This design was run with a modified .lib file in place of the original IHP SG13G2 PDK's. Gate delays, capacitances and power were changed (see the excerpt below), so these are not the results of the original IHP SG13G2. The PDK's .lef, .gds and wire RC files are unchanged.

## src/rtl/mem_line_obi_arbiter_if.sv

```systemverilog
// Bundles the cache-side line channels and the 32-bit OBI master port of
// mem_line_obi_arbiter.
//   slave  : the arbiter's view (accepts line requests, drives OBI requests)
//   master : the environment's view (cache channels plus OBI memory)
// Channel request/response signals are per-channel packed vectors. The
// response data and tag are shared by all channels and qualified by
// ch_rsp_valid_o.
interface mem_line_obi_arbiter_if #(
    parameter int unsigned NUM_CH     = 2,
    parameter int unsigned LINE_WIDTH = 512,
    parameter int unsigned ADDR_WIDTH = 26,
    parameter int unsigned TAG_WIDTH  = 8
);
    localparam int unsigned BE_WIDTH = LINE_WIDTH / 8;

    logic [NUM_CH-1:0]                  ch_req_valid_i;
    logic [NUM_CH-1:0]                  ch_req_ready_o;
    logic [NUM_CH-1:0]                  ch_req_rw_i;
    logic [NUM_CH-1:0][ADDR_WIDTH-1:0]  ch_req_addr_i;
    logic [NUM_CH-1:0][BE_WIDTH-1:0]    ch_req_byteen_i;
    logic [NUM_CH-1:0][LINE_WIDTH-1:0]  ch_req_data_i;
    logic [NUM_CH-1:0][TAG_WIDTH-1:0]   ch_req_tag_i;
    logic [NUM_CH-1:0]                  ch_rsp_valid_o;
    logic [NUM_CH-1:0]                  ch_rsp_ready_i;
    logic [LINE_WIDTH-1:0]              ch_rsp_data_o;
    logic [TAG_WIDTH-1:0]               ch_rsp_tag_o;

    logic                               obi_req_o;
    logic                               obi_gnt_i;
    logic [31:0]                        obi_addr_o;
    logic                               obi_we_o;
    logic [3:0]                         obi_be_o;
    logic [31:0]                        obi_wdata_o;
    logic                               obi_rvalid_i;
    logic [31:0]                        obi_rdata_i;

    modport slave (
        input  ch_req_valid_i, ch_req_rw_i, ch_req_addr_i, ch_req_byteen_i,
        input  ch_req_data_i, ch_req_tag_i, ch_rsp_ready_i,
        output ch_req_ready_o, ch_rsp_valid_o, ch_rsp_data_o, ch_rsp_tag_o,
        output obi_req_o, obi_addr_o, obi_we_o, obi_be_o, obi_wdata_o,
        input  obi_gnt_i, obi_rvalid_i, obi_rdata_i
    );

    modport master (
        output ch_req_valid_i, ch_req_rw_i, ch_req_addr_i, ch_req_byteen_i,
        output ch_req_data_i, ch_req_tag_i, ch_rsp_ready_i,
        input  ch_req_ready_o, ch_rsp_valid_o, ch_rsp_data_o, ch_rsp_tag_o,
        input  obi_req_o, obi_addr_o, obi_we_o, obi_be_o, obi_wdata_o,
        output obi_gnt_i, obi_rvalid_i, obi_rdata_i
    );
endinterface

```

## src/rtl/mem_line_obi_arbiter.sv

```systemverilog
// Round-robin arbiter that serialises cache-line requests from NUM_CH
// channels onto a single 32-bit OBI master, one beat outstanding at a time.
// Reads gather BEATS words into a line buffer and return it on the
// requesting channel; writes skip beats with no byte enables and return
// nothing.
// Ports:
//   clk_i : clock, rising edge
//   rst_i : synchronous active-high reset
//   bus   : channel request/response handshakes and OBI master signals
module mem_line_obi_arbiter #(
    parameter int unsigned NUM_CH     = 2,
    parameter int unsigned LINE_WIDTH = 512,
    parameter int unsigned ADDR_WIDTH = 26,
    parameter int unsigned TAG_WIDTH  = 8
) (
    input logic                    clk_i,
    input logic                    rst_i,
    mem_line_obi_arbiter_if.slave  bus
);
    localparam int unsigned BEATS    = LINE_WIDTH / 32;
    localparam int unsigned BE_WIDTH = LINE_WIDTH / 8;
    localparam int unsigned OFS_W    = $clog2(BE_WIDTH);
    localparam int unsigned BEAT_W   = (BEATS > 1) ? $clog2(BEATS) : 1;
    localparam int unsigned CH_W     = (NUM_CH > 1) ? $clog2(NUM_CH) : 1;
    localparam int unsigned BYTE_AW  = ADDR_WIDTH + OFS_W;

    typedef enum logic [1:0] {IDLE, SEND, WAIT_R, RESP} state_t;

    state_t                  state_q, state_d;
    logic [CH_W-1:0]         last_q, ch_q;
    logic                    rw_q;
    logic [ADDR_WIDTH-1:0]   addr_q;
    logic [BE_WIDTH-1:0]     byteen_q;
    logic [LINE_WIDTH-1:0]   data_q;
    logic [TAG_WIDTH-1:0]    tag_q;
    logic [BEAT_W-1:0]       beat_q;

    logic                    gnt_found;
    logic [CH_W-1:0]         gnt_idx, cand;
    logic [BEATS-1:0]        beat_active;
    logic                    send_found, more_found;
    logic [BEAT_W-1:0]       send_beat;
    logic                    accept, beat_granted, beat_done;
    logic [BYTE_AW-1:0]      byte_base;

    // Round-robin search beginning one past the last granted channel
    always_comb begin
        gnt_found = 1'b0;
        gnt_idx   = '0;
        cand      = '0;
        for (int unsigned i = 0; i < NUM_CH; i++) begin
            cand = CH_W'((32'(last_q) + i + 32'd1) % NUM_CH);
            if (!gnt_found && bus.ch_req_valid_i[cand]) begin
                gnt_found = 1'b1;
                gnt_idx   = cand;
            end
        end
    end

    // Beats that need an OBI transfer: all of them on reads, enabled ones on writes.
    // send_beat is the next such beat at or after beat_q; more_found says one
    // exists strictly after beat_q (i.e. the beat in flight is not the last).
    always_comb begin
        beat_active = '0;
        send_found  = 1'b0;
        send_beat   = '0;
        more_found  = 1'b0;
        for (int unsigned b = 0; b < BEATS; b++) begin
            beat_active[b] = !rw_q || (|byteen_q[b*4 +: 4]);
            if (!send_found && beat_active[b] && (b >= 32'(beat_q))) begin
                send_found = 1'b1;
                send_beat  = BEAT_W'(b);
            end
            if (beat_active[b] && (b > 32'(beat_q))) begin
                more_found = 1'b1;
            end
        end
    end

    // State register
    always_ff @(posedge clk_i) begin
        if (rst_i) begin
            state_q <= IDLE;
        end else begin
            state_q <= state_d;
        end
    end

    // Next state and channel/OBI outputs
    always_comb begin
        state_d            = state_q;
        accept             = 1'b0;
        beat_granted       = 1'b0;
        beat_done          = 1'b0;
        bus.ch_req_ready_o = '0;
        bus.ch_rsp_valid_o = '0;
        bus.obi_req_o      = 1'b0;

        unique case (state_q)
            IDLE: begin
                if (gnt_found) begin
                    accept  = 1'b1;
                    state_d = SEND;
                end
            end
            SEND: begin
                // send_found is only ever false for a write with no enabled bytes
                if (!send_found) begin
                    state_d = IDLE;
                end else if (bus.obi_gnt_i) begin
                    beat_granted = 1'b1;
                    state_d      = WAIT_R;
                end
            end
            WAIT_R: begin
                if (bus.obi_rvalid_i) begin
                    beat_done = 1'b1;
                    if (more_found) begin
                        state_d = SEND;
                    end else if (rw_q) begin
                        state_d = IDLE;
                    end else begin
                        state_d = RESP;
                    end
                end
            end
            RESP: begin
                if (bus.ch_rsp_ready_i[ch_q]) begin
                    state_d = IDLE;
                end
            end
            default: state_d = IDLE;
        endcase

        // Handshake outputs are forced low while reset is asserted
        if (!rst_i) begin
            if (state_q == IDLE && gnt_found) begin
                bus.ch_req_ready_o[gnt_idx] = 1'b1;
            end
            if (state_q == RESP) begin
                bus.ch_rsp_valid_o[ch_q] = 1'b1;
            end
            bus.obi_req_o = (state_q == SEND) && send_found;
        end
    end

    // OBI beat payload, stable for as long as beat_q and the captured request are
    assign byte_base         = {addr_q, {OFS_W{1'b0}}};
    assign bus.obi_addr_o    = 32'(byte_base) + 32'({send_beat, 2'b00});
    assign bus.obi_we_o      = rw_q;
    assign bus.obi_be_o      = rw_q ? byteen_q[32'(send_beat)*4 +: 4] : 4'hF;
    assign bus.obi_wdata_o   = data_q[32'(send_beat)*32 +: 32];
    assign bus.ch_rsp_data_o = data_q;
    assign bus.ch_rsp_tag_o  = tag_q;

    // Request capture, beat tracking and read line assembly
    always_ff @(posedge clk_i) begin
        if (rst_i) begin
            last_q   <= CH_W'(NUM_CH - 1);
            ch_q     <= '0;
            rw_q     <= 1'b0;
            addr_q   <= '0;
            byteen_q <= '0;
            data_q   <= '0;
            tag_q    <= '0;
            beat_q   <= '0;
        end else begin
            if (accept) begin
                rw_q     <= bus.ch_req_rw_i[gnt_idx];
                addr_q   <= bus.ch_req_addr_i[gnt_idx];
                byteen_q <= bus.ch_req_byteen_i[gnt_idx];
                data_q   <= bus.ch_req_data_i[gnt_idx];
                tag_q    <= bus.ch_req_tag_i[gnt_idx];
                ch_q     <= gnt_idx;
                last_q   <= gnt_idx;
                beat_q   <= '0;
            end
            // beat_q tracks the beat actually in flight once granted
            if (beat_granted) begin
                beat_q <= send_beat;
            end
            if (beat_done) begin
                if (!rw_q) begin
                    data_q[32'(beat_q)*32 +: 32] <= bus.obi_rdata_i;
                end
                if (more_found) begin
                    beat_q <= beat_q + BEAT_W'(1);
                end
            end
        end
    end
endmodule

```

## src/flat_wrapper.sv

```systemverilog
// flat-port wrapper written by rule: the top's interface ports become plain ports
module mem_line_obi_arbiter_flat 
#(
    parameter int unsigned NUM_CH     = 2,
    parameter int unsigned LINE_WIDTH = 512,
    parameter int unsigned ADDR_WIDTH = 26,
    parameter int unsigned TAG_WIDTH  = 8
)
  (clk_i, rst_i, bus_ch_req_valid_i, bus_ch_req_rw_i, bus_ch_req_addr_i, bus_ch_req_byteen_i, bus_ch_req_data_i, bus_ch_req_tag_i, bus_ch_rsp_ready_i, bus_ch_req_ready_o, bus_ch_rsp_valid_o, bus_ch_rsp_data_o, bus_ch_rsp_tag_o, bus_obi_req_o, bus_obi_addr_o, bus_obi_we_o, bus_obi_be_o, bus_obi_wdata_o, bus_obi_gnt_i, bus_obi_rvalid_i, bus_obi_rdata_i);
  mem_line_obi_arbiter_if #(.NUM_CH(NUM_CH), .LINE_WIDTH(LINE_WIDTH), .ADDR_WIDTH(ADDR_WIDTH), .TAG_WIDTH(TAG_WIDTH)) bus_i ();
  input logic clk_i;
  input logic rst_i;
  input wire logic [$bits(bus_i.ch_req_valid_i)-1:0] bus_ch_req_valid_i;
  input wire logic [$bits(bus_i.ch_req_rw_i)-1:0] bus_ch_req_rw_i;
  input wire logic [$bits(bus_i.ch_req_addr_i)-1:0] bus_ch_req_addr_i;
  input wire logic [$bits(bus_i.ch_req_byteen_i)-1:0] bus_ch_req_byteen_i;
  input wire logic [$bits(bus_i.ch_req_data_i)-1:0] bus_ch_req_data_i;
  input wire logic [$bits(bus_i.ch_req_tag_i)-1:0] bus_ch_req_tag_i;
  input wire logic [$bits(bus_i.ch_rsp_ready_i)-1:0] bus_ch_rsp_ready_i;
  output wire logic [$bits(bus_i.ch_req_ready_o)-1:0] bus_ch_req_ready_o;
  output wire logic [$bits(bus_i.ch_rsp_valid_o)-1:0] bus_ch_rsp_valid_o;
  output wire logic [$bits(bus_i.ch_rsp_data_o)-1:0] bus_ch_rsp_data_o;
  output wire logic [$bits(bus_i.ch_rsp_tag_o)-1:0] bus_ch_rsp_tag_o;
  output wire logic [$bits(bus_i.obi_req_o)-1:0] bus_obi_req_o;
  output wire logic [$bits(bus_i.obi_addr_o)-1:0] bus_obi_addr_o;
  output wire logic [$bits(bus_i.obi_we_o)-1:0] bus_obi_we_o;
  output wire logic [$bits(bus_i.obi_be_o)-1:0] bus_obi_be_o;
  output wire logic [$bits(bus_i.obi_wdata_o)-1:0] bus_obi_wdata_o;
  input wire logic [$bits(bus_i.obi_gnt_i)-1:0] bus_obi_gnt_i;
  input wire logic [$bits(bus_i.obi_rvalid_i)-1:0] bus_obi_rvalid_i;
  input wire logic [$bits(bus_i.obi_rdata_i)-1:0] bus_obi_rdata_i;
  assign bus_i.ch_req_valid_i = bus_ch_req_valid_i;
  assign bus_i.ch_req_rw_i = bus_ch_req_rw_i;
  assign bus_i.ch_req_addr_i = bus_ch_req_addr_i;
  assign bus_i.ch_req_byteen_i = bus_ch_req_byteen_i;
  assign bus_i.ch_req_data_i = bus_ch_req_data_i;
  assign bus_i.ch_req_tag_i = bus_ch_req_tag_i;
  assign bus_i.ch_rsp_ready_i = bus_ch_rsp_ready_i;
  assign bus_ch_req_ready_o = bus_i.ch_req_ready_o;
  assign bus_ch_rsp_valid_o = bus_i.ch_rsp_valid_o;
  assign bus_ch_rsp_data_o = bus_i.ch_rsp_data_o;
  assign bus_ch_rsp_tag_o = bus_i.ch_rsp_tag_o;
  assign bus_obi_req_o = bus_i.obi_req_o;
  assign bus_obi_addr_o = bus_i.obi_addr_o;
  assign bus_obi_we_o = bus_i.obi_we_o;
  assign bus_obi_be_o = bus_i.obi_be_o;
  assign bus_obi_wdata_o = bus_i.obi_wdata_o;
  assign bus_i.obi_gnt_i = bus_obi_gnt_i;
  assign bus_i.obi_rvalid_i = bus_obi_rvalid_i;
  assign bus_i.obi_rdata_i = bus_obi_rdata_i;
  mem_line_obi_arbiter #(.NUM_CH(NUM_CH), .LINE_WIDTH(LINE_WIDTH), .ADDR_WIDTH(ADDR_WIDTH), .TAG_WIDTH(TAG_WIDTH)) u_core (.clk_i(clk_i), .rst_i(rst_i), .bus(bus_i));
endmodule
```

## config.mk

```make
export PLATFORM = ihp-sg13g2
export DESIGN_NAME = mem_line_obi_arbiter_flat
export DESIGN_NICKNAME = d
export VERILOG_FILES = /design/src/rtl/mem_line_obi_arbiter_if.sv /design/src/rtl/mem_line_obi_arbiter.sv /design/src/flat_wrapper.sv
export SDC_FILE = /design/constraint.sdc
export NUM_CORES = 2
export LEC_CHECK = 0
export BUFFER_PORTS_ARGS = -buffer_cell sg13g2_buf_1
export CAP_MARGIN = 20
export CORE_AREA = 18 18 608 611
export DETAILED_ROUTE_END_ITERATION = 10
export DIE_AREA = 0 0 626 629
export GPL_TIMING_DRIVEN = 0
export HOLD_SLACK_MARGIN = 0.1
export LIB_FILES = /design/modified/sg13g2_stdcell_typ_1p20V_25C.lib
export SLEW_MARGIN = 30
export SYNTH_ARGS = -nofsm -noshare
export SYNTH_HDL_FRONTEND = slang
export SYNTH_SLANG_ARGS = --single-unit
```

## constraint.sdc

```tcl
create_clock -name clk_i -period 2.8 [get_ports clk_i]
set_input_delay 0.42 -clock clk_i [delete_from_list [all_inputs] [get_ports clk_i]]
set_output_delay 0.42 -clock clk_i [all_outputs]
set_load 0.005 [all_outputs]
```

## ihp-sg13g2_excerpts/config.mk

```make
# Excerpt of ihp-sg13g2/config.mk
# A value set with ?= is a default, which the design's own settings replace.
export DONT_USE_CELLS += \
sg13g2_lgcp_1 \
sg13g2_sighold \
sg13g2_slgcp_1 \
sg13g2_dfrbp_2
export MIN_ROUTING_LAYER    ?= Metal2
export MAX_ROUTING_LAYER    ?= Metal5
```

## ihp-sg13g2_excerpts/tech.lef

```lef
# Excerpt of ihp-sg13g2/lef/sg13g2_tech.lef
LAYER Metal1
  TYPE ROUTING ;
  DIRECTION HORIZONTAL ;
  PITCH 0.42 ;
  WIDTH 0.16 ;
END Metal1
LAYER Metal2
  TYPE ROUTING ;
  DIRECTION VERTICAL ;
  PITCH 0.48 ;
  WIDTH 0.20 ;
END Metal2
LAYER Metal3
  TYPE ROUTING ;
  DIRECTION HORIZONTAL ;
  PITCH 0.42 ;
  WIDTH 0.20 ;
END Metal3
LAYER Metal4
  TYPE ROUTING ;
  DIRECTION VERTICAL ;
  PITCH 0.48 ;
  WIDTH 0.20 ;
END Metal4
LAYER Metal5
  TYPE ROUTING ;
  DIRECTION HORIZONTAL ;
  PITCH 0.42 ;
  WIDTH 0.20 ;
END Metal5
# Excerpt of ihp-sg13g2/lef/sg13g2_stdcell.lef
SITE CoreSite
  CLASS CORE ;
  SIZE 0.48 BY 3.78 ;
END CoreSite
```

## ihp-sg13g2_excerpts/setRC.tcl

```tcl
# Excerpt of ihp-sg13g2/setRC.tcl
# kohm/um and pF/um, for estimates until the routed wires are extracted.
set_layer_rc -layer Metal2 -resistance 2.53519E-03 -capacitance 1.69121E-04
set_layer_rc -layer Metal3 -resistance 1.54329E-03 -capacitance 1.82832E-04
set_layer_rc -layer Metal4 -resistance 6.31424E-04 -capacitance 1.66454E-04
set_layer_rc -layer Metal5 -resistance 6.84051E-04 -capacitance 8.57431E-05
set_wire_rc -signal -resistance 2.07259E-03 -capacitance 1.73072E-04
set_wire_rc -clock -resistance 2.48603E-03 -capacitance 1.44812E-04
```

## ihp-sg13g2_excerpts/modified/cells.lib

```liberty
/* Modified .lib (not the original IHP SG13G2 values) */
/* An excerpt, not the whole library; the values are the modified ones that the flow read. Cells:
   for some kinds of gate, the type with the most total area after synthesis. Some cells of the
   worst setup path after layout are included. Delay tables are given for some arcs of that path,
   cut to the rows and columns near its slews and loads. Of an arc's conditions, only those that set
   its delay on the path are kept. The other tables are samples, cut to their first index points.
   Everything else is left out. */
/* /design/modified/sg13g2_stdcell_typ_1p20V_25C.lib (modified) */
library (sg13g2_stdcell_typ_1p20V_25C) {
  delay_model : table_lookup;
  capacitive_load_unit (1,pf);
  leakage_power_unit : "1pW";
  time_unit : "1ns";
  voltage_unit : "1V";
  nom_voltage : 1.2;
  power_lut_template (POWER_7x7ds1) {
    variable_1 : input_transition_time;
    variable_2 : total_output_net_capacitance;
  }
  lu_table_template (TIMING_DELAY_7x7ds1) {
    variable_1 : input_net_transition;
    variable_2 : total_output_net_capacitance;
  }
  power_lut_template (passive_POWER_7x1ds1) {
    variable_1 : input_transition_time;
  }
  cell (sg13g2_a221oi_1) {
    area : 14.5152;
    pin (Y) {
      direction : "output";
      function : "!((A1*A2)+(B1*B2)+C1)";
      timing () {
        related_pin : "A2";
        timing_sense : negative_unate;
        timing_type : combinational;
        when : "(A1 * !B1 * !B2 * !C1)";
        cell_fall (TIMING_DELAY_7x7ds1) {
          index_1 ("0.0186, 0.0966");
          index_2 ("0.001, 0.0234");
          values ( \
            "0.0463702, 0.130465", \
            "0.0742505, 0.161835" \
          );
        }
      }
    }
    pin (A1) {
      direction : "input";
      capacitance : 0.00252157;
      rise_capacitance : 0.00250006;
      fall_capacitance : 0.00254307;
    }
    pin (A2) {
      direction : "input";
      capacitance : 0.0025521;
      rise_capacitance : 0.00259315;
      fall_capacitance : 0.00251106;
    }
    pin (B1) {
      direction : "input";
      capacitance : 0.00248585;
      rise_capacitance : 0.00247878;
      fall_capacitance : 0.00249292;
    }
    pin (B2) {
      direction : "input";
      capacitance : 0.0025675;
      rise_capacitance : 0.00262246;
      fall_capacitance : 0.00251255;
    }
    pin (C1) {
      direction : "input";
      capacitance : 0.00242752;
      rise_capacitance : 0.00249336;
      fall_capacitance : 0.00236167;
    }
  }
  cell (sg13g2_a22oi_1) {
    area : 10.8486;
    cell_leakage_power : 69.4325;
    pin (Y) {
      direction : "output";
      function : "!((A1*A2)+(B1*B2))";
      internal_power () {
        related_pin : "B2";
        rise_power (POWER_7x7ds1) {
          index_1 ("0.0186, 0.0966, 0.174");
          index_2 ("0.001, 0.0234, 0.039");
          values ( \
            "0.00202822, 0.00221974, 0.00221049", \
            "0.00182066, 0.00204251, 0.00208986", \
            "0.00186174, 0.0020273, 0.00202061" \
          );
        }
      }
    }
    pin (A1) {
      direction : "input";
      capacitance : 0.00263807;
      rise_capacitance : 0.00261848;
      fall_capacitance : 0.00265765;
    }
    pin (A2) {
      direction : "input";
      capacitance : 0.00263134;
      rise_capacitance : 0.002675;
      fall_capacitance : 0.00258768;
    }
    pin (B1) {
      direction : "input";
      capacitance : 0.00258219;
      rise_capacitance : 0.00269879;
      fall_capacitance : 0.0024656;
    }
    pin (B2) {
      direction : "input";
      capacitance : 0.00256308;
      rise_capacitance : 0.00261697;
      fall_capacitance : 0.0025092;
    }
  }
  cell (sg13g2_and2_1) {
    area : 9.072;
    cell_leakage_power : 82.566;
    pin (X) {
      direction : "output";
      function : "(A*B)";
    }
    pin (A) {
      direction : "input";
      capacitance : 0.00205947;
      rise_capacitance : 0.00206094;
      fall_capacitance : 0.002058;
    }
    pin (B) {
      direction : "input";
      capacitance : 0.00205426;
      rise_capacitance : 0.0020975;
      fall_capacitance : 0.00201102;
    }
  }
  cell (sg13g2_and2_2) {
    area : 10.8864;
    pin (X) {
      direction : "output";
      function : "(A*B)";
      timing () {
        related_pin : "A";
        timing_sense : positive_unate;
        timing_type : combinational;
        cell_fall (TIMING_DELAY_7x7ds1) {
          index_1 ("0.0186, 0.0966");
          index_2 ("0.001, 0.0468, 0.078");
          values ( \
            "0.0906363, 0.173935, 0.219879", \
            "0.140234, 0.224904, 0.271103" \
          );
        }
      }
    }
    pin (A) {
      direction : "input";
      capacitance : 0.0020563;
      rise_capacitance : 0.00205954;
      fall_capacitance : 0.00205305;
    }
    pin (B) {
      direction : "input";
      capacitance : 0.00206811;
      rise_capacitance : 0.00211524;
      fall_capacitance : 0.00202097;
    }
  }
  cell (sg13g2_buf_1) {
    area : 7.2576;
    cell_leakage_power : 98.1821;
    pin (X) {
      direction : "output";
      function : "A";
      timing () {
        related_pin : "A";
        timing_sense : positive_unate;
        timing_type : combinational;
        cell_fall (TIMING_DELAY_7x7ds1) {
          index_1 ("0.0186, 0.0966");
          index_2 ("0.001, 0.0234");
          values ( \
            "0.0400507, 0.0819972", \
            "0.0649658, 0.108023" \
          );
        }
      }
    }
    pin (A) {
      direction : "input";
      capacitance : 0.00192388;
      rise_capacitance : 0.00194882;
      fall_capacitance : 0.00189894;
    }
  }
  cell (sg13g2_dfrbpq_1) {
    area : 48.9888;
    cell_leakage_power : 245.048;
    pin (Q) {
      direction : "output";
      function : "IQ";
    }
    pin (CLK) {
      direction : "input";
      capacitance : 0.00221574;
      rise_capacitance : 0.00237548;
      fall_capacitance : 0.00202938;
      internal_power () {
        rise_power (passive_POWER_7x1ds1) {
          index_1 ("0.0186, 0.0966");
          values ( \
            "0.0079537, 0.00767556" \
          );
        }
      }
    }
    pin (D) {
      direction : "input";
      capacitance : 0.0011357;
      rise_capacitance : 0.00112762;
      fall_capacitance : 0.00114378;
    }
    pin (RESET_B) {
      direction : "input";
      capacitance : 0.00406933;
      rise_capacitance : 0.00407727;
      fall_capacitance : 0.0040627;
    }
    ff (IQ,IQN) {
      clear : "RESET_B'";
      clocked_on : "CLK";
      next_state : "D";
    }
  }
  cell (sg13g2_dfrbpq_2) {
    area : 50.8032;
    pin (Q) {
      direction : "output";
      function : "IQ";
      timing () {
        related_pin : "CLK";
        timing_sense : non_unate;
        timing_type : rising_edge;
        cell_fall (TIMING_DELAY_7x7ds1) {
          index_1 ("0.0186, 0.0966");
          index_2 ("0.001, 0.0468, 0.078");
          values ( \
            "0.230178, 0.316253, 0.364635", \
            "0.282035, 0.36801, 0.416444" \
          );
        }
      }
    }
    pin (CLK) {
      direction : "input";
      capacitance : 0.00222325;
      rise_capacitance : 0.00238326;
      fall_capacitance : 0.00203657;
    }
    pin (D) {
      direction : "input";
      capacitance : 0.00113862;
      rise_capacitance : 0.00113066;
      fall_capacitance : 0.00114659;
    }
    pin (RESET_B) {
      direction : "input";
      capacitance : 0.00410458;
      rise_capacitance : 0.00411286;
      fall_capacitance : 0.00409767;
    }
    ff (IQ,IQN) {
      clear : "RESET_B'";
      clocked_on : "CLK";
      next_state : "D";
    }
  }
  cell (sg13g2_inv_1) {
    area : 5.4432;
    cell_leakage_power : 36.5419;
    pin (Y) {
      direction : "output";
      function : "!(A)";
      timing () {
        related_pin : "A";
        timing_sense : negative_unate;
        timing_type : combinational;
        cell_rise (TIMING_DELAY_7x7ds1) {
          index_1 ("0.0186, 0.0966");
          index_2 ("0.001, 0.0234");
          values ( \
            "0.0197421, 0.081501", \
            "0.0382401, 0.122284" \
          );
        }
      }
    }
    pin (A) {
      direction : "input";
      capacitance : 0.00249468;
      rise_capacitance : 0.0025397;
      fall_capacitance : 0.00244967;
    }
  }
  cell (sg13g2_mux4_1) {
    area : 38.1024;
    cell_leakage_power : 274.335;
    pin (X) {
      direction : "output";
      function : "(A0*(!S0*!S1))+(A1*(S0*!S1))+(A2*(!S0*S1))+(A3*(S0*S1))";
      timing () {
        related_pin : "S0";
        timing_sense : positive_unate;
        timing_type : combinational;
        when : "(!A2 * A3 * S1)";
        cell_fall (TIMING_DELAY_7x7ds1) {
          index_1 ("0.0186, 0.0966");
          index_2 ("0.0648, 0.108");
          values ( \
            "0.256733, 0.332356", \
            "0.283496, 0.359419" \
          );
        }
      }
      internal_power () {
        related_pin : "S1";
        rise_power (POWER_7x7ds1) {
          index_1 ("0.0186, 0.0966");
          index_2 ("0.001, 0.0234");
          values ( \
            "0.00438752, 0.00456405", \
            "0.00456062, 0.00477444" \
          );
        }
      }
    }
    pin (A0) {
      direction : "input";
      capacitance : 0.00230939;
      rise_capacitance : 0.00234548;
      fall_capacitance : 0.0022733;
    }
    pin (A1) {
      direction : "input";
      capacitance : 0.00229058;
      rise_capacitance : 0.00232446;
      fall_capacitance : 0.00225672;
    }
    pin (A2) {
      direction : "input";
      capacitance : 0.00230827;
      rise_capacitance : 0.00234292;
      fall_capacitance : 0.00227362;
    }
    pin (A3) {
      direction : "input";
      capacitance : 0.00235953;
      rise_capacitance : 0.00239321;
      fall_capacitance : 0.00232584;
    }
    pin (S0) {
      direction : "input";
      capacitance : 0.00684649;
      rise_capacitance : 0.00815945;
      fall_capacitance : 0.00553353;
    }
    pin (S1) {
      direction : "input";
      capacitance : 0.00416498;
      rise_capacitance : 0.00421084;
      fall_capacitance : 0.00411912;
    }
  }
  cell (sg13g2_nand2_1) {
    area : 7.2576;
    cell_leakage_power : 39.8103;
    pin (Y) {
      direction : "output";
      function : "!(A*B)";
    }
    pin (A) {
      direction : "input";
      capacitance : 0.00268391;
      rise_capacitance : 0.00272271;
      fall_capacitance : 0.00264512;
    }
    pin (B) {
      direction : "input";
      capacitance : 0.00276965;
      rise_capacitance : 0.00287931;
      fall_capacitance : 0.00265999;
    }
  }
  cell (sg13g2_nand4_1) {
    area : 10.8864;
    pin (Y) {
      direction : "output";
      function : "!(A*B*C*D)";
      timing () {
        related_pin : "D";
        timing_sense : negative_unate;
        timing_type : combinational;
        cell_fall (TIMING_DELAY_7x7ds1) {
          index_1 ("0.0186, 0.0966");
          index_2 ("0.001, 0.0234");
          values ( \
            "0.0688537, 0.216539", \
            "0.090299, 0.240688" \
          );
        }
      }
    }
    pin (A) {
      direction : "input";
      capacitance : 0.00267006;
      rise_capacitance : 0.0026993;
      fall_capacitance : 0.00264081;
    }
    pin (B) {
      direction : "input";
      capacitance : 0.00279962;
      rise_capacitance : 0.00288949;
      fall_capacitance : 0.00270973;
    }
    pin (C) {
      direction : "input";
      capacitance : 0.00281704;
      rise_capacitance : 0.00291873;
      fall_capacitance : 0.00271534;
    }
    pin (D) {
      direction : "input";
      capacitance : 0.00278939;
      rise_capacitance : 0.00290278;
      fall_capacitance : 0.002676;
    }
  }
  cell (sg13g2_nor2_1) {
    area : 7.2576;
    cell_leakage_power : 63.8511;
    pin (Y) {
      direction : "output";
      function : "!(A+B)";
    }
    pin (A) {
      direction : "input";
      capacitance : 0.00246295;
      rise_capacitance : 0.00243987;
      fall_capacitance : 0.00248604;
    }
    pin (B) {
      direction : "input";
      capacitance : 0.00236444;
      rise_capacitance : 0.00242414;
      fall_capacitance : 0.00230473;
    }
  }
  cell (sg13g2_nor4_2) {
    area : 21.7728;
    pin (Y) {
      direction : "output";
      function : "!(A+B+C+D)";
      timing () {
        related_pin : "A";
        timing_sense : negative_unate;
        timing_type : combinational;
        cell_rise (TIMING_DELAY_7x7ds1) {
          index_1 ("0.0186, 0.0966");
          index_2 ("0.001, 0.0468, 0.078");
          values ( \
            "0.100084, 0.347503, 0.513445", \
            "0.122994, 0.370908, 0.537446" \
          );
        }
      }
    }
    pin (A) {
      direction : "input";
      capacitance : 0.00466469;
      rise_capacitance : 0.0046108;
      fall_capacitance : 0.00471857;
    }
    pin (B) {
      direction : "input";
      capacitance : 0.0046309;
      rise_capacitance : 0.00461685;
      fall_capacitance : 0.00464495;
    }
    pin (C) {
      direction : "input";
      capacitance : 0.00459437;
      rise_capacitance : 0.00461712;
      fall_capacitance : 0.00457162;
    }
    pin (D) {
      direction : "input";
      capacitance : 0.00448252;
      rise_capacitance : 0.00463213;
      fall_capacitance : 0.0043329;
    }
  }
  cell (sg13g2_o21ai_1) {
    area : 9.072;
    cell_leakage_power : 51.9224;
    pin (Y) {
      direction : "output";
      function : "!((A1+A2)*B1)";
      timing () {
        related_pin : "A1";
        timing_sense : negative_unate;
        timing_type : combinational;
        cell_rise (TIMING_DELAY_7x7ds1) {
          index_1 ("0.0186, 0.0966, 0.174");
          index_2 ("0.001, 0.0234, 0.039");
          values ( \
            "0.05481, 0.183374, 0.271407", \
            "0.0781856, 0.209946, 0.298211", \
            "0.0933849, 0.232687, 0.321275" \
          );
        }
      }
    }
    pin (A1) {
      direction : "input";
      capacitance : 0.00229265;
      rise_capacitance : 0.00235564;
      fall_capacitance : 0.00222967;
    }
    pin (A2) {
      direction : "input";
      capacitance : 0.00227161;
      rise_capacitance : 0.00239873;
      fall_capacitance : 0.00214449;
    }
    pin (B1) {
      direction : "input";
      capacitance : 0.00218255;
      rise_capacitance : 0.00224374;
      fall_capacitance : 0.00212136;
    }
  }
  cell (sg13g2_or2_1) {
    area : 9.072;
    cell_leakage_power : 91.916;
    pin (X) {
      direction : "output";
      function : "(A+B)";
    }
    pin (A) {
      direction : "input";
      capacitance : 0.00209844;
      rise_capacitance : 0.00209041;
      fall_capacitance : 0.00210646;
    }
    pin (B) {
      direction : "input";
      capacitance : 0.00195255;
      rise_capacitance : 0.00199662;
      fall_capacitance : 0.00190848;
    }
  }
  cell (sg13g2_or2_2) {
    area : 10.8864;
    pin (X) {
      direction : "output";
      function : "(A+B)";
      timing () {
        related_pin : "A";
        timing_sense : positive_unate;
        timing_type : combinational;
        cell_rise (TIMING_DELAY_7x7ds1) {
          index_1 ("0.0186, 0.0966");
          index_2 ("0.001, 0.0468, 0.078");
          values ( \
            "0.0739009, 0.153388, 0.201844", \
            "0.120015, 0.200355, 0.248792" \
          );
        }
      }
    }
    pin (A) {
      direction : "input";
      capacitance : 0.00208768;
      rise_capacitance : 0.00207771;
      fall_capacitance : 0.00209765;
    }
    pin (B) {
      direction : "input";
      capacitance : 0.00194109;
      rise_capacitance : 0.00198563;
      fall_capacitance : 0.00189654;
    }
  }
  cell (sg13g2_tiehi) {
    area : 7.2576;
    cell_leakage_power : 36.001;
    pin (L_HI) {
      direction : "output";
      function : "1";
    }
  }
  cell (sg13g2_xnor2_1) {
    area : 14.5152;
    cell_leakage_power : 105.174;
    pin (Y) {
      direction : "output";
      function : "!(A^B)";
      timing () {
        related_pin : "A";
        timing_sense : non_unate;
        timing_type : combinational;
        cell_rise (TIMING_DELAY_7x7ds1) {
          index_1 ("0.0186, 0.0966");
          index_2 ("0.001, 0.0234, 0.039");
          values ( \
            "0.0500444, 0.171502, 0.254239", \
            "0.0753828, 0.201096, 0.284169" \
          );
        }
      }
    }
    pin (A) {
      direction : "input";
      capacitance : 0.00432878;
      rise_capacitance : 0.00435433;
      fall_capacitance : 0.00430322;
    }
    pin (B) {
      direction : "input";
      capacitance : 0.003918;
      rise_capacitance : 0.0039344;
      fall_capacitance : 0.0039016;
    }
  }
}
```

(results with the modified .lib)
# Yosys cells after proc, flatten, opt, wreduce, memory -nomap -nowiden

Cells that the tools add are included.

Equality and inequality tests: 7
Reductions and logical operators: 101
Shift operators: 4
Mux-type cells: 100
$add $sub $neg: 5
Order comparisons: 36

Operators with widths:

| cell                                                              | number |
|---|---|
| 2-to-1 mux 512 bit                                                | 6 |
| bitwise mux 512 bit                                               | 1 |
| variable shift 32 x 34 -> 512 bit (first input constant)          | 1 |
| indexed part select 32 x 34 -> 512 bit                            | 1 |
| indexed part select 512 x 10 -> 32 bit                            | 1 |
| 2-to-1 mux 64 bit                                                 | 2 |
| OR reduction 4 bit                                                | 16 |
| indexed part select 64 x 7 -> 4 bit                               | 1 |
| 2-to-1 mux 1 bit                                                  | 54 |
| 2-to-1 mux 26 bit                                                 | 2 |
| 2-to-1 mux 4 bit                                                  | 13 |
| logical AND 1 bit                                                 | 50 |
| negator 9 -> 34 bit                                               | 1 |
| adder 32 x 6 -> 32 bit                                            | 1 |
| > comparator 4 bit (first input constant)                         | 8 |
| greater-or-equal comparator 4 bit (first input constant)          | 7 |
| 2-to-1 mux 2 bit                                                  | 13 |
| zero test 1 bit                                                   | 17 |
| greater-or-equal comparator 3 x 4 -> 1 bit (first input constant) | 4 |
| > comparator 3 x 4 -> 1 bit (first input constant)                | 4 |
| logical OR 1 bit                                                  | 16 |
| 2-to-1 mux 8 bit                                                  | 2 |
| 2-to-1 mux 3 bit                                                  | 4 |
| greater-or-equal comparator 1 x 4 -> 1 bit (first input constant) | 2 |
| 16 further kinds                                                  | 26 |

Output and inout bits: 594
Register bits: 619
Logic and storage cells: 262
Input bits: 1,262

# Longest topological paths before layout

Depth after elaboration: 68
Mapped depth: 17
Gate-level depth less buffers: 11

# Worst setup path before layout

OpenSTA, ideal clock, no wires.

Path kind: reg2out
Start point: reg u_core.byteen_q[36]
End point: out bus_obi_be_o[2]
Path buffers: 5
Data arrival time: 1,670 ps
Stages on the path, launching flop included: 16
Data required time: 2,380 ps
Setup slack: 710 ps
Cells stage by stage: dfrbpq_1 nor4_2 and2_1 buf_8 nand4_1 a221oi_1 buf_8 a221oi_1 buf_4 and2_2 buf_8 inv_4 buf_8 mux4_1 a22oi_1 nand4_1

Cells in the longest elaborated chain, start to end: 30
Elaborated cells on any way between the ends: 36
Those cells by class: shift: 1; mux: 14; reduce/logical: 21

RTL lines:

| element                                 | RTL line                    | RTL |
|---|---|---|
| start, declared                         | mem_line_obi_arbiter.sv:33  | `logic [BE_WIDTH-1:0] byteen_q;` |
| start signal, assigned                  | mem_line_obi_arbiter.sv:171 | `byteen_q <= bus.ch_req_byteen_i[gnt_idx];` |
| OR reduction 4 bit (*)                  | mem_line_obi_arbiter.sv:69  | `beat_active[b] = !rw_q \|\| (\|byteen_q[b*4 +: 4]);` |
| logical OR 1 bit (*)                    | mem_line_obi_arbiter.sv:69  |  |
| logical AND 1 bit (*) (2 in series)     | mem_line_obi_arbiter.sv:70  | `if (!send_found && beat_active[b] && (b >= 32'(beat_q))) begin` |
| 2-to-1 mux 1 bit                        | mem_line_obi_arbiter.sv:70  |  |
| zero test 1 bit                         | mem_line_obi_arbiter.sv:70  |  |
| logical AND 1 bit (2 in series)         | mem_line_obi_arbiter.sv:70  |  |
| 2-to-1 mux 1 bit                        | mem_line_obi_arbiter.sv:70  |  |
| zero test 1 bit                         | mem_line_obi_arbiter.sv:70  |  |
| [11 not listed]                         | -                           |  |
| zero test 1 bit                         | mem_line_obi_arbiter.sv:70  |  |
| logical AND 1 bit (2 in series)         | mem_line_obi_arbiter.sv:70  |  |
| 2-to-1 mux 1 bit                        | mem_line_obi_arbiter.sv:70  |  |
| zero test 1 bit                         | mem_line_obi_arbiter.sv:70  |  |
| logical AND 1 bit                       | mem_line_obi_arbiter.sv:70  |  |
| 2-to-1 mux 4 bit (*)                    | mem_line_obi_arbiter.sv:70  |  |
| indexed part select 64 x 7 -> 4 bit (*) | mem_line_obi_arbiter.sv:151 | `assign bus.obi_be_o = rw_q ? byteen_q[32'(send_beat)*4 +: 4] : 4'hF;` |
| 2-to-1 mux 4 bit (*)                    | mem_line_obi_arbiter.sv:151 |  |
| end, declared                           | flat_wrapper.sv:27          | `output wire logic [$bits(bus_i.obi_be_o)-1:0] bus_obi_be_o;` |

Every way passes the cells marked *; elsewhere a longest branch is shown, timed or not.

# Final worst setup path

Start point: reg u_core.byteen_q[33]
End point: out bus_obi_wdata_o[20]

Cells in the longest elaborated chain, start to end: 33
Elaborated cells on any way between the ends: 40
Those cells by class: shift: 1; mux: 15; reduce/logical: 24

RTL lines:

| element                                    | RTL line                    | RTL |
|---|---|---|
| OR reduction 4 bit (*)                     | mem_line_obi_arbiter.sv:69  |  |
| logical OR 1 bit (*)                       | mem_line_obi_arbiter.sv:69  |  |
| logical AND 1 bit (*) (2 in series)        | mem_line_obi_arbiter.sv:70  |  |
| 2-to-1 mux 1 bit                           | mem_line_obi_arbiter.sv:70  |  |
| zero test 1 bit                            | mem_line_obi_arbiter.sv:70  |  |
| logical AND 1 bit (2 in series)            | mem_line_obi_arbiter.sv:70  |  |
| 2-to-1 mux 1 bit                           | mem_line_obi_arbiter.sv:70  |  |
| zero test 1 bit                            | mem_line_obi_arbiter.sv:70  |  |
| [14 not listed]                            | -                           |  |
| 2-to-1 mux 1 bit                           | mem_line_obi_arbiter.sv:70  |  |
| zero test 1 bit                            | mem_line_obi_arbiter.sv:70  |  |
| logical AND 1 bit (2 in series)            | mem_line_obi_arbiter.sv:70  |  |
| 2-to-1 mux 1 bit                           | mem_line_obi_arbiter.sv:70  |  |
| zero test 1 bit                            | mem_line_obi_arbiter.sv:70  |  |
| logical AND 1 bit                          | mem_line_obi_arbiter.sv:70  |  |
| 2-to-1 mux 4 bit (*)                       | mem_line_obi_arbiter.sv:70  |  |
| indexed part select 512 x 10 -> 32 bit (*) | mem_line_obi_arbiter.sv:152 | `assign bus.obi_wdata_o = data_q[32'(send_beat)*32 +: 32];` |
| end, declared                              | flat_wrapper.sv:28          | `output wire logic [$bits(bus_i.obi_wdata_o)-1:0] bus_obi_wdata_o;` |

Marks and branches as above.

# Cells and area after synthesis, for the excerpt's cell types

Instances and area:

| library cell                  | number | area (um^2) |
|---|---|---|
| dfrbpq_1                      | 619    | 30,324.1 |
| a22oi_1                       | 1,022  | 11,087.3 |
| mux4_1                        | 140    | 5,334.3 |
| o21ai_1                       | 500    | 4,536.0 |
| nor2_1                        | 552    | 4,006.2 |
| buf_1                         | 480    | 3,483.6 |
| nand2_1                       | 390    | 2,830.5 |
| inv_1                         | 345    | 1,877.9 |
| and2_1                        | 34     | 308.4 |
| nor4_2                        | 10     | 217.7 |
| a221oi_1                      | 12     | 174.2 |
| nand4_1                       | 7      | 76.2 |
| or2_1                         | 4      | 36.3 |
| and2_2                        | 2      | 21.8 |
| xnor2_1                       | 1      | 14.5 |
| or2_2                         | 1      | 10.9 |
| tiehi                         | 1      | 7.3 |
| types not in the excerpt (25) | 501    | 6,163.5 |
| all cells                     | 4,621  | 70,510.7 |

# Cell delays on the worst setup path of the routed design

With extracted wires. A load is pins plus wire; the timer also models wire resistance, so a delay can differ from the table's value at that load.

Path kind: reg2out
Launch clock arrival: 0.2534 ns

Arc by arc:

| library cell | arc      | edge in and out | wire delay to the input (ns) | input slew (ns) | fanout | output load (pF) | arc delay (ns) | arrival at the output (ns) |
|---|---|---|---|---|---|---|---|---|
| dfrbpq_2     | CLK -> Q | rise -> fall    | 0.0000                       | 0.0170          | 3      | 0.0318           | 0.2867         | 0.5400 |
| nor4_2       | A -> Y   | fall -> rise    | 0.0008                       | 0.0846          | 1      | 0.0027           | 0.1287         | 0.6696 |
| buf_2        | A -> X   | rise -> rise    | 0.0000                       | 0.0811          | 2      | 0.0168           | 0.0839         | 0.7535 |
| or2_2        | A -> X   | rise -> rise    | 0.0005                       | 0.0351          | 1      | 0.0080           | 0.0958         | 0.8497 |
| buf_8        | A -> X   | rise -> rise    | 0.0000                       | 0.0339          | 4      | 0.0166           | 0.0527         | 0.9025 |
| nand4_1      | D -> Y   | rise -> fall    | 0.0002                       | 0.0169          | 2      | 0.0070           | 0.1081         | 1.0107 |
| a221oi_1     | A2 -> Y  | fall -> rise    | 0.0000                       | 0.1180          | 1      | 0.0115           | 0.2089         | 1.2197 |
| buf_8        | A -> X   | rise -> rise    | 0.0002                       | 0.1719          | 4      | 0.0194           | 0.0950         | 1.3149 |
| a221oi_1     | A2 -> Y  | rise -> fall    | 0.0002                       | 0.0230          | 1      | 0.0083           | 0.0755         | 1.3906 |
| buf_4        | A -> X   | fall -> fall    | 0.0002                       | 0.0795          | 2      | 0.0132           | 0.0761         | 1.4668 |
| and2_2       | A -> X   | fall -> fall    | 0.0002                       | 0.0203          | 1      | 0.0078           | 0.1041         | 1.5712 |
| buf_8        | A -> X   | fall -> fall    | 0.0001                       | 0.0358          | 3      | 0.0336           | 0.0628         | 1.6340 |
| buf_16       | A -> X   | fall -> fall    | 0.0004                       | 0.0211          | 6      | 0.1919           | 0.0688         | 1.7032 |
| buf_4        | A -> X   | fall -> fall    | 0.0022                       | 0.0404          | 2      | 0.0440           | 0.0771         | 1.7825 |
| buf_16       | A -> X   | fall -> fall    | 0.0025                       | 0.0366          | 3      | 0.0252           | 0.0577         | 1.8428 |
| mux4_1       | S0 -> X  | fall -> fall    | 0.0005                       | 0.0161          | 1      | 0.0665           | 0.2563         | 2.0996 |
| a22oi_1      | A2 -> Y  | fall -> rise    | 0.0054                       | 0.1715          | 1      | 0.0900           | 0.5303         | 2.6352 |
| nand2_2      | B -> Y   | rise -> fall    | 0.0102                       | 0.6410          | 1      | 0.0120           | 0.1356         | 2.7811 |
| buf_1        | A -> X   | fall -> fall    | 0.0002                       | 0.0960          | 1      | 0.0119           | 0.0856         | 2.8669 |

Data arrival time: 2.8671 ns
Data required time: 2.3800 ns
Setup slack: -0.4871 ns

(results with the modified .lib)
==> results_dict.tcl <==
set metrics [dict create \
    dpl.hpwl_um 544800 \
    rsz0062_at_grt "true" \
    grt_start_max_net_pins 17 \
    multiInputGateArea_um2 32740 \
    worst_slew_pin_slew_ns 0.7335 \
    wirelength_um 618100 \
    path_class "reg2out" \
    final_cell_mix "buf_1 (2740), a22oi_1 (1022), tiehi (619), dfrbpq_1 (607), nor2_1 (547)" \
    num_vias 56397 \
    crit_path_end_kind "primary output" \
    cpMaxStageDelayCell "a22oi_1" \
    grt_overflow_total 0 \
    yosysUniqueCellTypes 42 \
    start_util_pct 20.30 \
    syn_inst 4621 \
    worstReg2RegStart "u_core.state_q[1]" \
    route.detailed.drc 0 \
    r2r-end "u_core.bus.ch_rsp_data_o[447]" \
    rows 156 \
    critPathLaunchType "flop" \
    gp_congestion 0.7573 \
    cap_viol_max_count 0 \
    cp.arrival_ns 2.87 \
    hold_path_class "in2reg" \
    grt_pass1_vias 49592 \
    clock_sink_count 619 \
    n_fill_cell 24045 \
    drive_gt1_share_pct 5.187 \
    clock-skew-final_ns 0.02409 \
    well_tap_count 0 \
    place.port_buffers 1851 \
    slew_headroom_pct 70.75 \
    io_pins 1856 \
    seq_area_um2 30350 \
    postLayoutSetupSlackWorst_ns -0.4871 \
    cts_tree "built" \
    power.internal_mw 16.09 \
    clockRootBuffer "buf_16" \
    cp.required_ns 2.38 \
    synth-seq-cells 619 \
    grt_pass1_wl_um 731900 \
    postCtsHoldBufs 0 \
    critPathCapture "bus_obi_wdata_o[20]" \
    cp.depth 18 \
    clk_pin_slew_worst_paths_ns 0.02 \
    holdWs_ns 0.3008 \
    violations "fanout limit, setup timing" \
    ys.flop_type "dfrbpq_1" \
    antenna_found_initial 113 \
    drv_fanout 4 \
    mappedNetlistArea_um2 70550 \
    cellPowerDensity_nw_per_um2 295.9 \
    finalSetupViolCount 35 \
    dieArea_um2 393800 \
    yosys_warnings 1 \
    status "finished, violations left" \
    vdd_drop_max_mv 9.509 \
    cts_made_buffers 95 \
    startpoint "u_core.byteen_q[33]" \
    clock_path_buffers 3 \
    die_y_um 629 \
    p_sw_mw 12.95 \
    wl_per_cell_um 80.00 \
    slowest_delay_ns 0.53 \
    path_cells "nor4_2 -> buf_2 -> or2_2 -> buf_8 -> nand4_1 -> a221oi_1 -> buf_8 -> a221oi_1 -> buf_4 -> and2_2 -> buf_8 -> buf_16 -> buf_4 -> buf_16 -> mux4_1 -> a22oi_1 -> nand2_2 -> buf_1" \
    drtIter0Drc 8912 \
    min_period_over_period_pct 117.4 \
    core_region_area_um2 347600 \
    track_usage_pct 19.35 \
    hold_viol_final 0 \
    vias_per_cell 7.300 \
    area_growth_pct 39.18 \
    drv_slew 0 \
    finish.utilization_pct 28.25 \
    fp.dieW_um 626 \
    crit_top_cell "buf_8" \
    swShare_pct 44.57 \
    cp_top_family "compound AO/OA/AOI/OAI gates" \
    p_leak_nw 9976 \
    fin_total_pwr_mw 29.05 \
    htree_levels 4 \
    min_period_ns 3.287 \
    avgSynthCellArea_um2 15.27 \
    power.share.clock_pct 19.9 \
    final_common_cell "buf_1" \
    seqPwrFrac_pct 39.7 \
    ff2ff_setup_slack_ns 0.08 \
    place_area_um2 91690 \
    ys_seq_area_share_pct 43.01 \
    design_area_um2 98190 \
    cp_max_fo 6 \
    final_nets 8970 \
    power_frac_comb_pct 40.4 \
    cp.buffers_inverters 9 \
    clock_latency_ns 0.28 \
    timing.fmax_mhz 304.2 \
    r2r_cells 11 \
    first_pass_iters 6 \
    ant_nets 0 \
]
==> cells in the mapped netlist, drive strengths merged (24+ instances only) <==
cell	instances	area share [%]
nor2	555	5.7
and2	36	0.47
a21oi	126	1.6
dfrbpq	619	43
a22oi	1022	16
inv	349	2.7
nand3	155	2.0
mux4	140	7.6
buf	572	8.1
nand2	426	4.6
o21ai	500	6.4
nor2b	24	0.31
==> power groups by stage <==
| stage | clock network, mW | logic (mW) | registers [mW] |
|---|---|---|---|
| floorplan | 0 | 4.30 | 10.7 |
| global placement | 0 | 10.2 | 11.4 |
| detailed placement | 0 | 11.0 | 11.5 |
| CTS | 5.60 | 11.4 | 11.4 |
| global route | 5.95 | 12.4 | 11.6 |
| finish | 5.77 | 11.7 | 11.5 |
==> area by class of cell <==
| class | count | area share (%) |
|---|---|---|
| plain buffers | 564 | 5.549 |
| clock inverters | 2 | 0.01478 |
| repair buffers | 2379 | 19.06 |
| tie cells | 621 | 4.590 |
| flip-flops and latches | 619 | 30.91 |
| inverters | 349 | 1.961 |
| diodes | 15 | 0.08315 |
| clock buffers | 98 | 4.490 |
| multi-input cells | 3079 | 33.35 |
==> metrics by stage <==
step                      worst slack [ns]  TNS (ns)  std cells
after floorplan                     0.7099         0       5240
after global placement             -0.4237    -8.077       7091
after detailed placement           -0.7883    -23.51       7529
after CTS                          -0.6561    -22.91       7713
after global routing               -0.6929    -21.33       7712
final                              -0.4871    -11.76       7726
==> worst min-delay path, cell delays in order <==
cell and delay, ns:
buf_1 0.04, nand2_1 0.02, a21oi_1 0.04
==> state kept, by name, summed over array words and instances (netlist names) <==
| register | cells |
|---|---|
| u_core.bus.ch_rsp_data_o | 512 |
| u_core.ch_q | 1 |
| u_core.state_q | 2 |
| u_core.bus.ch_rsp_tag_o | 8 |
| u_core.last_q | 1 |
| u_core.byteen_q | 64 |
| u_core.addr_q | 26 |
| u_core.bus.obi_we_o | 1 |
| u_core.beat_q | 4 |
==> kinds of logic (layout without fill, tap and decap cells) <==
kind of cell              after synthesis  in the layout  share of synthesized area (%)
and+or+nand+nor                      1263           1263                          14.24
AOI/OAI and AO/OA                    1670           1670                          24.22
DFF                                   619            619                          43.01
buffers and inverters                 921           3392                          10.80
other                                   2            636                        0.02059
muxes                                 145            145                          7.694
xor gates and xnor gates                1              1                        0.02059
==> metal layers <==
layer   global-route usage (%)  wire (um)
Metal3                   31.74     274400
Metal5                  0.7553      12760
Metal2                   41.28     249700
Metal4                   4.716      81250
==> how the worst min path moves through the flow <==
stage / start / endpoint / slack (ns) / cells past startpoint
floorplan: u_core.byteen_q[11] / u_core.byteen_q[11] / 0.33 / 2
global placement: u_core.bus.ch_rsp_tag_o[4] / u_core.bus.ch_rsp_tag_o[4] / 0.33 / 2
detailed placement: u_core.addr_q[11] / u_core.addr_q[11] / 0.33 / 2
CTS: bus_ch_req_byteen_i[62] / u_core.byteen_q[62] / 0.14 / 3
global route: bus_ch_req_tag_i[1] / u_core.bus.ch_rsp_tag_o[1] / 0.12 / 3
finish: bus_ch_req_tag_i[1] / u_core.bus.ch_rsp_tag_o[1] / 0.30 / 3
==> repair_timing <==
item,in CTS,in global routing
endpoints found under the hold margin,0,0
pin swaps,78,79
setup buffers,92,36
cloned,0,0
endpoints found under the setup margin,57,111
resized for setup,191,79
No activity file was read; power rests on OpenSTA's default activity.
